<file path="src/rtl/dbg_abstract_cmd.sv">
// Abstract-command executor for RISC-V Debug "Access Register" commands.
// Validates a launched command, performs one 32-bit GPR/CSR bus access and reports cmderr.
module dbg_abstract_cmd #(
  parameter int TIMEOUT   = 64,
  parameter int GPR_COUNT = 32
) (
  input  logic        iClk,
  input  logic        iRst,
  input  logic        iCmd_valid,
  input  logic [31:0] iCmd,
  input  logic [31:0] iData0,
  input  logic        iHalted,
  output logic        oBusy,
  output logic        oDone,
  output logic [2:0]  oCmderr,
  output logic        oData0_we,
  output logic [31:0] oData0,
  output logic        oRegno_inc,
  output logic        oBus_valid,
  output logic        oBus_csr,
  output logic        oBus_write,
  output logic [11:0] oBus_addr,
  output logic [31:0] oBus_wdata,
  input  logic        iBus_ready,
  input  logic [31:0] iBus_rdata,
  input  logic        iBus_err
);

  localparam int CNT_W = $clog2(TIMEOUT + 1);

  localparam logic [2:0]  ERR_NONE   = 3'd0;
  localparam logic [2:0]  ERR_NOTSUP = 3'd2;
  localparam logic [2:0]  ERR_EXC    = 3'd3;
  localparam logic [2:0]  ERR_HALT   = 3'd4;
  localparam logic [15:0] GPR_BASE   = 16'h1000;

  typedef enum logic [1:0] {
    S_IDLE,
    S_CHECK,
    S_REQ,
    S_DONE
  } state_t;

  state_t state_q, state_d;

  // Latched command fields
  logic [7:0]  cmdtype_q, cmdtype_d;
  logic [2:0]  aarsize_q, aarsize_d;
  logic        postinc_q, postinc_d;
  logic        postexec_q, postexec_d;
  logic        transfer_q, transfer_d;
  logic        write_q, write_d;
  logic [15:0] regno_q, regno_d;
  logic [31:0] data0_q, data0_d;

  logic [CNT_W-1:0] cnt_q, cnt_d;

  // Registered outputs
  logic        busy_q, busy_d;
  logic        done_q, done_d;
  logic [2:0]  cmderr_q, cmderr_d;
  logic        we_q, we_d;
  logic [31:0] rdata_q, rdata_d;
  logic        inc_q, inc_d;
  logic        bvalid_q, bvalid_d;
  logic        bcsr_q, bcsr_d;
  logic        bwrite_q, bwrite_d;
  logic [11:0] baddr_q, baddr_d;
  logic [31:0] bwdata_q, bwdata_d;

  // Bit 23 of an Access Register command is reserved and carries no meaning here.
  logic cmd_rsvd_unused;
  assign cmd_rsvd_unused = iCmd[23];

  logic        regno_is_csr;
  logic        regno_is_gpr;
  logic [15:0] gpr_off;

  assign regno_is_csr = (regno_q < GPR_BASE);
  assign gpr_off      = regno_q - GPR_BASE;
  assign regno_is_gpr = !regno_is_csr && (gpr_off < 16'(GPR_COUNT));

  logic       fin;
  logic [2:0] fin_err;

  always_comb begin
    state_d    = state_q;
    cmdtype_d  = cmdtype_q;
    aarsize_d  = aarsize_q;
    postinc_d  = postinc_q;
    postexec_d = postexec_q;
    transfer_d = transfer_q;
    write_d    = write_q;
    regno_d    = regno_q;
    data0_d    = data0_q;
    cnt_d      = cnt_q;
    busy_d     = busy_q;
    done_d     = 1'b0;
    cmderr_d   = ERR_NONE;
    we_d       = 1'b0;
    rdata_d    = rdata_q;
    inc_d      = 1'b0;
    bvalid_d   = bvalid_q;
    bcsr_d     = bcsr_q;
    bwrite_d   = bwrite_q;
    baddr_d    = baddr_q;
    bwdata_d   = bwdata_q;
    fin        = 1'b0;
    fin_err    = ERR_NONE;

    case (state_q)
      S_IDLE: begin
        busy_d = 1'b0;
        if (iCmd_valid) begin
          cmdtype_d  = iCmd[31:24];
          aarsize_d  = iCmd[22:20];
          postinc_d  = iCmd[19];
          postexec_d = iCmd[18];
          transfer_d = iCmd[17];
          write_d    = iCmd[16];
          regno_d    = iCmd[15:0];
          data0_d    = iData0;
          busy_d     = 1'b1;
          state_d    = S_CHECK;
        end
      end

      S_CHECK: begin
        // Rule order matters: the first matching rule decides cmderr.
        if (cmdtype_q != 8'd0) begin
          fin     = 1'b1;
          fin_err = ERR_NOTSUP;
        end else if (postexec_q) begin
          fin     = 1'b1;
          fin_err = ERR_NOTSUP;
        end else if (transfer_q && (aarsize_q != 3'd2)) begin
          fin     = 1'b1;
          fin_err = ERR_NOTSUP;
        end else if (!iHalted) begin
          fin     = 1'b1;
          fin_err = ERR_HALT;
        end else if (transfer_q && !regno_is_csr && !regno_is_gpr) begin
          fin     = 1'b1;
          fin_err = ERR_EXC;
        end else if (!transfer_q) begin
          fin     = 1'b1;
          fin_err = ERR_NONE;
        end else begin
          state_d  = S_REQ;
          cnt_d    = '0;
          bvalid_d = 1'b1;
          bcsr_d   = regno_is_csr;
          bwrite_d = write_q;
          baddr_d  = regno_is_csr ? regno_q[11:0] : gpr_off[11:0];
          bwdata_d = data0_q;
        end
      end

      S_REQ: begin
        if (iBus_ready) begin
          fin     = 1'b1;
          fin_err = iBus_err ? ERR_EXC : ERR_NONE;
          if (!iBus_err && !write_q) begin
            rdata_d = iBus_rdata;
          end
        end else if (cnt_q == CNT_W'(TIMEOUT - 1)) begin
          fin     = 1'b1;
          fin_err = ERR_EXC;
        end else begin
          cnt_d = cnt_q + CNT_W'(1);
        end
      end

      S_DONE: begin
        busy_d  = 1'b0;
        state_d = S_IDLE;
      end

      default: begin
        busy_d  = 1'b0;
        state_d = S_IDLE;
      end
    endcase

    // Common completion path: report, release the bus, post-increment on success.
    if (fin) begin
      state_d  = S_DONE;
      done_d   = 1'b1;
      cmderr_d = fin_err;
      we_d     = (fin_err == ERR_NONE) && transfer_q && !write_q;
      inc_d    = (fin_err == ERR_NONE) && postinc_q;
      bvalid_d = 1'b0;
      bcsr_d   = 1'b0;
      bwrite_d = 1'b0;
      baddr_d  = '0;
      bwdata_d = '0;
    end
  end

  always_ff @(posedge iClk) begin
    if (iRst) begin
      state_q    <= S_IDLE;
      cmdtype_q  <= '0;
      aarsize_q  <= '0;
      postinc_q  <= 1'b0;
      postexec_q <= 1'b0;
      transfer_q <= 1'b0;
      write_q    <= 1'b0;
      regno_q    <= '0;
      data0_q    <= '0;
      cnt_q      <= '0;
      busy_q     <= 1'b0;
      done_q     <= 1'b0;
      cmderr_q   <= '0;
      we_q       <= 1'b0;
      rdata_q    <= '0;
      inc_q      <= 1'b0;
      bvalid_q   <= 1'b0;
      bcsr_q     <= 1'b0;
      bwrite_q   <= 1'b0;
      baddr_q    <= '0;
      bwdata_q   <= '0;
    end else begin
      state_q    <= state_d;
      cmdtype_q  <= cmdtype_d;
      aarsize_q  <= aarsize_d;
      postinc_q  <= postinc_d;
      postexec_q <= postexec_d;
      transfer_q <= transfer_d;
      write_q    <= write_d;
      regno_q    <= regno_d;
      data0_q    <= data0_d;
      cnt_q      <= cnt_d;
      busy_q     <= busy_d;
      done_q     <= done_d;
      cmderr_q   <= cmderr_d;
      we_q       <= we_d;
      rdata_q    <= rdata_d;
      inc_q      <= inc_d;
      bvalid_q   <= bvalid_d;
      bcsr_q     <= bcsr_d;
      bwrite_q   <= bwrite_d;
      baddr_q    <= baddr_d;
      bwdata_q   <= bwdata_d;
    end
  end

  assign oBusy      = busy_q;
  assign oDone      = done_q;
  assign oCmderr    = cmderr_q;
  assign oData0_we  = we_q;
  assign oData0     = rdata_q;
  assign oRegno_inc = inc_q;
  assign oBus_valid = bvalid_q;
  assign oBus_csr   = bcsr_q;
  assign oBus_write = bwrite_q;
  assign oBus_addr  = baddr_q;
  assign oBus_wdata = bwdata_q;

endmodule

</file>
<file path="config.mk">
export PLATFORM = asap7
export DESIGN_NAME = dbg_abstract_cmd
export DESIGN_NICKNAME = d
export VERILOG_FILES = /design/src/rtl/dbg_abstract_cmd.sv
export SDC_FILE = /design/constraint.sdc
export NUM_CORES = 1
export LEC_CHECK = 0
export ABC_AREA = 1
export BUFFER_PORTS_ARGS = -buffer_cell BUFx3_ASAP7_75t_R
export CORE_UTILIZATION = 35
export CORNER = BC
export DETAILED_ROUTE_END_ITERATION = 10
export PLACE_DENSITY = 0.69
export REMOVE_ABC_BUFFERS = 1
export SLEW_MARGIN = 30
export SYNTH_ARGS = -nofsm -noshare
export SYNTH_HDL_FRONTEND = slang
export SYNTH_SLANG_ARGS = --single-unit
</file>
<file path="constraint.sdc">
# times in ps, capacitances in fF
create_clock -name iClk -period 290 [get_ports iClk]
set_clock_uncertainty 10 [all_clocks]
set_input_delay 87 -clock iClk [delete_from_list [all_inputs] [get_ports iClk]]
set_output_delay 87 -clock iClk [all_outputs]
set_load 3 [all_outputs]
</file>
; ---- Word level (Yosys, flattened, before mapping)
; Index checks and enable logic that the tools add are counted.
[totals]
regBits = 158
latchBits = 0
mem_bits_rw = 0
rom_bits = 0
elab_cells = 115
memories = 0
[op_classes]
add_sub_neg = 2
n_mul = 0
div = 0
magnitude_cmp = 2
eq_ne = 20
shift = 0
muxes = 40
bitwise_logic = 5
reduce_logical = 25
[ops]
columns = op, n
row1 = $mux W7, 8
row2 = $mux W2, 12
row3 = $ne A3 B3 Y1 const B, 7
row4 = $lt A16 B13 Y1 const B, 1
row5 = $lt A16 B6 Y1 const B, 1
row6 = $ne A2 B2 Y1 const B, 8
row7 = $sub A16 B13 Y16 const B, 1
row8 = $pmux W7 S2, 1
row9 = $mux W12, 1
row10 = $mux W3, 4
row11 = $mux W1, 10
row12 = $reduce_and A9 Y1, 1
row13 = $logic_and A1 B1 Y1, 8
row14 = $reduce_and A8 Y1, 1
row15 = $reduce_bool A8 Y1, 1
row16 = $add A7 B1 Y7 const B, 1
row17 = $eq A7 B6 Y1 const B, 1
row18 = $reduce_and A7 Y1, 1
row19 = $pmux W2 S3, 1
row20 = $pmux W3 S2, 1
row21 = $not A1 Y1, 5
row22 = $eq A2 B2 Y1 const B, 2
row23 = $logic_not A1 Y1, 4
row24 = $pmux W1 S2, 2
row25 = 9 further kinds, 11

; ---- Logic depth before layout (Yosys ltp)
; Gate-level depths: netlist of run 1.
[depth]
depth_word = 14
depth_mapped = 12
ltp_nobuf = 10

; ---- Worst setup path after synthesis of run 1
; No wires, ideal clock.
[synth_path]
path_kind = input to register
from = input port iHalted
to = register baddr_q[0] (netlist: oBus_addr[0])
t_arrival_ps = 215.2
required_time_ps = 264.6
setup_slack_ps = 49.4
cell_stages = 9
path_buffers = 2
cell_sequence = INVx1 > NOR2x1 > INVx1 > AOI21x1 > AOI21x1 > OR3x1 > BUFx4f > BUFx6f > NOR2x1
[synth_between]
elab_chain_len = 6
elab_cells_between_ends = 7
[synth_rtl]
columns = element, line_no
row1 = from (decl), 12  ; input logic iHalted,
row2 = $mux W1, 139  ; end else if (!iHalted) begin
row3 = $mux W1, 136  ; end else if (transfer_q && (aarsize_q != 3'd2)) begin
row4 = $mux W1, 133  ; end else if (postexec_q) begin
row5 = $mux W1, 130  ; if (cmdtype_q != 8'd0) begin
row6 = $pmux W1 S2, 111  ; case (state_q)
row7 = $reduce_or A2 Y1 (no source line), n/a
row8 = to (signal assigned), 243  ; baddr_q <= baddr_d;
row9 = to (decl), 68  ; logic [11:0] baddr_q, baddr_d;
; Parallel ways exist; a longest one is shown, timed or not.
; A chain may end at the register's enable or synchronous reset.

; ---- Worst setup path in the final report of run 1
[layout_path]
from = register cnt_q[0]
to = register bwdata_q[14] (netlist: oBus_wdata[14])
[layout_between]
elab_chain_len = 5
[layout_rtl]
columns = element, line_no
row1 = from (decl), 56  ; logic [CNT_W-1:0] cnt_q, cnt_d;
row2 = from (signal assigned), 233  ; cnt_q <= cnt_d;
row3 = $eq A7 B6 Y1, 166  ; end else if (cnt_q == CNT_W'(TIMEOUT - 1)) begin
row4 = $mux W1, 166
row5 = $mux W1, 160  ; if (iBus_ready) begin
row6 = $pmux W1 S2, 111
row7 = $reduce_or A2 Y1 (no source line), n/a
row8 = to (signal assigned), 244  ; bwdata_q <= bwdata_d;
row9 = to (decl), 69  ; logic [31:0] bwdata_q, bwdata_d;
; Every way passes these cells.

==> results.yml, run 1 <==
outcome:
  status: "finished clean"
logic_synthesis:
  ys_ff_latch: 158
  synth_area_leaders: "DFFHQNx1 (46%), OA211x2 (11%), NOR2x1 (10%), NAND2x1 (9.7%), AOI21x1 (6.8%)"
  ys_warn_count: 1
  synthTopCellsByCount: "DFFHQNx1 (158), INVx1 (140), NOR2x1 (119), NAND2x1 (112), OA211x2 (92)"
  synth_area_leader_cell: "DFFHQNx1"
  yosysTopAreaCellShare: 0.4552
  syn_avg_cell_area_um2: 0.1293
  synth-seq-area-share: 0.4552
  netlist_instances: 783
  async_reset_ff_frac: 0
  synth_ff_type: "DFFHQNx1"
  yosysMostFrequentCell: "DFFHQNx1"
  netlist_area_um2: 101.2
  yosysUniqueCellTypes: 25
sta:
  fin_crit_ps: 248.9
  period_share: 0.8582
  finalSetupTns_ps: 0
  final-hold-violation-count: 0
  fmax_mhz: 4018
  finalMaxSlewViolations: 0
  layout_setup_ws_ps: 41.11
  worstMarginPinSlew_ps: 96.49
  rsz0062_at_grt: "false"
  slew_headroom: 0.6985
  holdWs_ps: 26.80
  setup_viol: 0
clock_network:
  clkLatencyLatePin_ps: 64
  cts_setup_buffers: 0
  clock_path_buffers: 2
  clk_pin_slew_ps: 15
  cts_tree: "built"
  postCtsHoldBufs: 0
  root_buffer: "BUFx4"
  cts_resized: 0
  cts.sinks: 158
  cts_buffers: 17
  h-tree-depth: 4
floorplanning:
  start_util: 0.3566
  row_count: 62
  fp.coreArea_um2: 283.8
  die_h_um: 19.01
  dieWidth_um: 19.01
  io_pins: 188
  die_area_um2: 361.2
worst_setup_path:
  r2r.worst_path.cells: 8
  crit_type: "register to register"
  regToRegEndpoint: "oBus_wdata[14]"
  path_max_fanout: 31
  cp.arrival_ps: 289
  cp-end-kind: "register"
  required_ps: 330
  worst-r2r-setup-slack_ps: 41
  startpoint_type: "register"
  r2r_start: "cnt_q[0]"
min_path:
  hp-class: "primary input to register"
  hold_start: "iCmd[22]"
  min_path_cells: 2
  whs_endpoint: "aarsize_q[2]"
detailed_routing:
  ant_nets: 0
  wl_per_cell_um: 1.784
  first_pass_iters: 2
  wl_um: 1955
  wl_m4_um: 143
  via_per_inst: 6.129
  drcViolationCount: 0
  vias: 6717
  wl_m3_um: 858
  wl_m2_um: 760
  drtIter0Drc: 145
power:
  power_density_mw_per_mm2: 16890
  p_switching_uw: 605.1
  seq_power_share: 0.447
  pwr-share-clk: 0.393
  switching_share: 0.2848
  p_int_uw: 1520
  p_comb_frac: 0.160
  ir_drop_uv: 5164
  p_leak_uw: 0.08320
layout:
  final_net_count: 1061
  final_util: 0.4431
  num_antenna_cells: 0
  stdcell_count: 1096
  syn_to_final_growth_pct: 24.27
  fill_cells: 1384
  drive_gt1_frac: 0.3704
place:
  place_ws_ps: 23.22
  place_inst: 1064
  gp_congestion: 0.5306
  portBuffers: 186
  dp_hpwl_um: 1445
job:
  max_cap_viol_count: 0
global_routing:
  grt_pass1_vias: 6547
  grt_max_degree: 39
  grt_pass1_wl_um: 3133
  grt-ovfl-total: 0
  grt_use_total: 0.06744
[per-layer routing]
metal / vias to the layer above / share of wire / global-route usage
M6: 0 / 0 / 0
M5: 0 / 0.098 / 0.04498
M2: 3458 / 0.39 / 0.1405
M7: - / 0 / 0
M1: 2810 / - / -
M3: 303 / 0.44 / 0.1222
M4: 146 / 0.073 / 0.02718
[power by group through the flow]
| stage | combinational [µW] | sequential, µW | clock, µW |
|---|---|---|---|
| 4_1_cts | 344 | 951 | 851 |
| 6_report | 340 | 950 | 835 |
| 3_3_place_gp | 341 | 977 | 0 |
| 5_1_grt | 359 | 952 | 877 |
| 2_1_floorplan | 302 | 974 | 0 |
| 3_5_place_dp | 342 | 977 | 0 |
[sequential cells by signal, summed over array words and instances, names as in the netlist, 7 cells and up]
register	flops
cmdtype_q	8
cnt_q	7
data0_q	32
oBus_addr	12
oBus_wdata	32
oData0	32
regno_q	16
[worst max-delay path by stage]
| stage | start | endpoint | slack (ps) |
|---|---|---|---|
| 2_1_floorplan | iCmd_valid | aarsize_q[0] | -174 |
| 3_3_place_gp | iHalted | oBus_wdata[20] | 23 |
| 3_5_place_dp | iHalted | oBus_wdata[20] | 23 |
| 4_1_cts | cmdtype_q[4] | oBus_wdata[2] | 52 |
| 5_1_grt | cnt_q[0] | oBus_wdata[14] | 32 |
| 6_report | cnt_q[0] | oBus_wdata[14] | 41 |
[metrics by stage]
step	instance area (µm²)	power, µW
final	125.8	2125
after global routing	125.8	2188
after CTS	125.8	2146
after detailed placement	118.9	1319
after global placement	118.9	1318
after floorplan	96.87	1276
[critical path: stages (launching register included)]
cell	delay, ps
DFFHQNx1	47
NOR2x2	16
NAND2x1	16
NOR2x1	18
NAND3x1	14
AOI21x1	17
OR3x2	33
BUFx6f	19
NOR2x1	14
[final cells by class]
type	count	area, µm²	share of cell area
Sequential cell	158	46.07	0.3663
Multi-Input combinational cell	437	44.59	0.3545
Timing Repair Buffer	203	18.34	0.1458
Inverter	142	6.284	0.04996
Clock buffer	20	4.316	0.03431
Tap cell	124	3.616	0.02875
Clock inverter	12	2.566	0.02040
[cell families (layout without fill, tap and decap cells)]
logic type | after synthesis | after routing | synth area share
and+or+nand+nor | 258 | 258 | 0.2352
buffers and inverters | 188 | 377 | 0.1046
xor gates and xnor gates | 3 | 3 | 0.004754
AOI/OAI and AO/OA | 176 | 176 | 0.2002
DFF | 158 | 158 | 0.4552
[placed cells by master (no fill, tap or decap)]
cell	Yosys	layout
BUFx2	32	1
BUFx3	6	193
AOI21x1	59	59
OR2x2	2	2
AND3x2	0	1
NAND2x1	112	112
OR4x1	1	1
NOR3x1	3	3
NOR2x1	119	119
BUFx4	0	1
CKINVDCx6p67	0	1
INVx3	0	4
OAI21x1	9	9
INVx1	140	138
XOR2x2	3	3
CKINVDCx5p33	0	5
OR3x2	0	1
NAND2x2	3	3
OA211x2	92	92
AND2x2	2	2
AO21x1	2	2
BUFx10	0	16
BUFx6f	4	10
DFFHQNx1	158	158
NOR2x2	3	3
NAND3x1	9	9
BUFx24	0	2
INVx8	0	2
OA21x2	14	14
INVx5	0	1
AND3x1	3	2
INVx2	2	3
Note: power is estimated with default switching activity, not from simulation.
==> run 2, diff against run 1 <==
Settings changed: PLACE_DENSITY 0.69 to 0.71.
Clock period 290 ps to 200 ps, I/O delays scaled along.
==> results.yml, run 2 (synthesis gave the netlist of run 1 again) <==
layout:
  final_net_count: 1198
  drive_gt1_frac: 0.4716
  design_area_um2: 139.7
  multiInputGateArea_um2: 44.95
  syn_to_final_growth_pct: 38.04
  final_cell_mix: "BUFx3 (279), DFFHQNx1 (158), INVx1 (117), NOR2x1 (117), NAND2x1 (110)"
  register_area_um2: 46.07
  fill_cells: 1411
  layout_commonest_cell: "BUFx3"
  final_util: 0.4922
  stdcell_count: 1233
  num_antenna_cells: 0
worst_setup_path:
  required_ps: 250
  path_max_fanout: 20
  slowest_delay_ps: 40
  cp-end-kind: "register"
  startpoint_type: "register"
  worstPathCellList: "NAND2x1, NOR2x1, NAND2x2, NOR2x2, NAND2x2, NOR2x2, NAND2x2, BUFx3, BUFx12f, NOR2x1, AOI21x1, NOR2x1"
  worst_path_max_delay_cell: "DFFHQNx1"
  cp.arrival_ps: 268
  crit_type: "register to register"
sta:
  fin_crit_ps: 217.9
  period_share: 1.089
  final-hold-violation-count: 0
  setup_viol: 47
  rsz0062_at_grt: "true"
  finalSetupTns_ps: -673.0
  fmax_mhz: 4590
  finalMaxSlewViolations: 0
  slew_headroom: 0.8394
  layout_setup_ws_ps: -17.86
  worstMarginPinSlew_ps: 51.39
  holdWs_ps: 2.839
clock_network:
  clk_pin_slew_ps: 14
  h-tree-depth: 4
  clkLatencyLatePin_ps: 66
  cts_buffers: 17
  root_buffer: "BUFx4"
  cts.sinks: 158
  clock_path_buffers: 2
  cts_tree: "built"
place:
  dp_hpwl_um: 1500
  place_inst: 1127
  portBuffers: 186
  gp_congestion: 0.5364
  postPlaceCellArea_um2: 125.0
floorplanning:
  dieWidth_um: 19.01
  row_count: 62
  die_h_um: 19.01
  die_area_um2: 361.2
  start_util: 0.3566
  fp.coreArea_um2: 283.8
  io_pins: 188
global_routing:
  grt_pass1_vias: 7004
  grt_use_total: 0.07151
  grt_pass1_wl_um: 3304
  grt-ovfl-total: 0
  grt_max_degree: 41
detailed_routing:
  drcViolationCount: 0
  wl_um: 2121
  ant_nets: 0
  first_pass_iters: 3
  wl_per_cell_um: 1.720
  vias: 7429
  drtIter0Drc: 143
  via_per_inst: 6.025
power:
  power_density_mw_per_mm2: 22450
  ir_drop_uv: 8952
  p_leak_uw: 0.1033
min_path:
  hp-class: "primary input to register"
outcome:
  status: "complete, but fails checks"
  violations: "negative setup slack"
job:
  max_cap_viol_count: 0
run 2: cell count changes in the layout (fill, tap and decap cells not counted), moves of 4 or more:
| cell | before | now |
|---|---|---|
| BUFx2 | 1 | 19 |
| BUFx3 | 193 | 279 |
| BUFx6f | 10 | 38 |
| CKINVDCx5p33 | 5 | 1 |
| INVx1 | 138 | 117 |
| INVx2 | 3 | 24 |
run 2: worst paths after layout:
kind                     start            to  slack (ps)  depth (start not counted)
setup / recovery  cmdtype_q[6]  oBus_addr[0]         -18                         12
hold / removal        iCmd[31]  cmdtype_q[7]           3                          2
hold reg to reg      postinc_q    oRegno_inc          31                          1
setup reg to reg  cmdtype_q[6]  oBus_addr[0]         -18                         12
run 2: cell type report:
cell class / count / area share
sequential: 158 / 0.3298
multi-input combinational: 437 / 0.3217
timing repair buffer: 340 / 0.2361
inverter: 142 / 0.04717
clock buffer: 23 / 0.03162
tap: 124 / 0.02588
clock inverter: 9 / 0.007722
run 2: metal layers:
metal / up-vias / wire length (µm) / track usage
M4: 152 / 136 / 0.02567
M2: 3871 / 802 / 0.1483
M7: - / 0 / 0
M6: 0 / 0 / 0
M1: 3083 / - / -
M5: 2 / 154 / 0.03732
M3: 321 / 1027 / 0.1404
run 2: metrics by stage:
stage / power, µW / setup WS (ps)
6_report: 3136 / -17.86
5_1_grt: 3217 / -30.12
4_1_cts: 3144 / -18.91
3_5_place_dp: 2006 / -23.97
3_3_place_gp: 2003 / -22.91
2_1_floorplan: 1850 / -237.2
run 2: power by group:
part	internal, µW	switching, µW	leakage, µW
combinational	316	301	0.0727
clock	641	507	0.00483
sequential	1310	58.0	0.0258
total	2270	866	0.103
run 2: worst max-delay path: cells and delay by family, from the launching register on:
family                 cells  cell delay, ps
AO/OA/AOI/OAI              1              12
buffers and inverters      2              39
flip-flops                 1              40
AND/OR/NAND/NOR            9             104
run 2: what timing repair did:
| action | 4_1_cts | 5_1_grt |
|---|---|---|
| setup buffers | 29 | 27 |
| setup endpoints to repair | 80 | 126 |
| pin swaps | 4 | 7 |
| cloned | 3 | 0 |
| hold endpoints to repair | 9 | 8 |
| gates resized for setup | 32 | 24 |
| hold buffers | 9 | 8 |
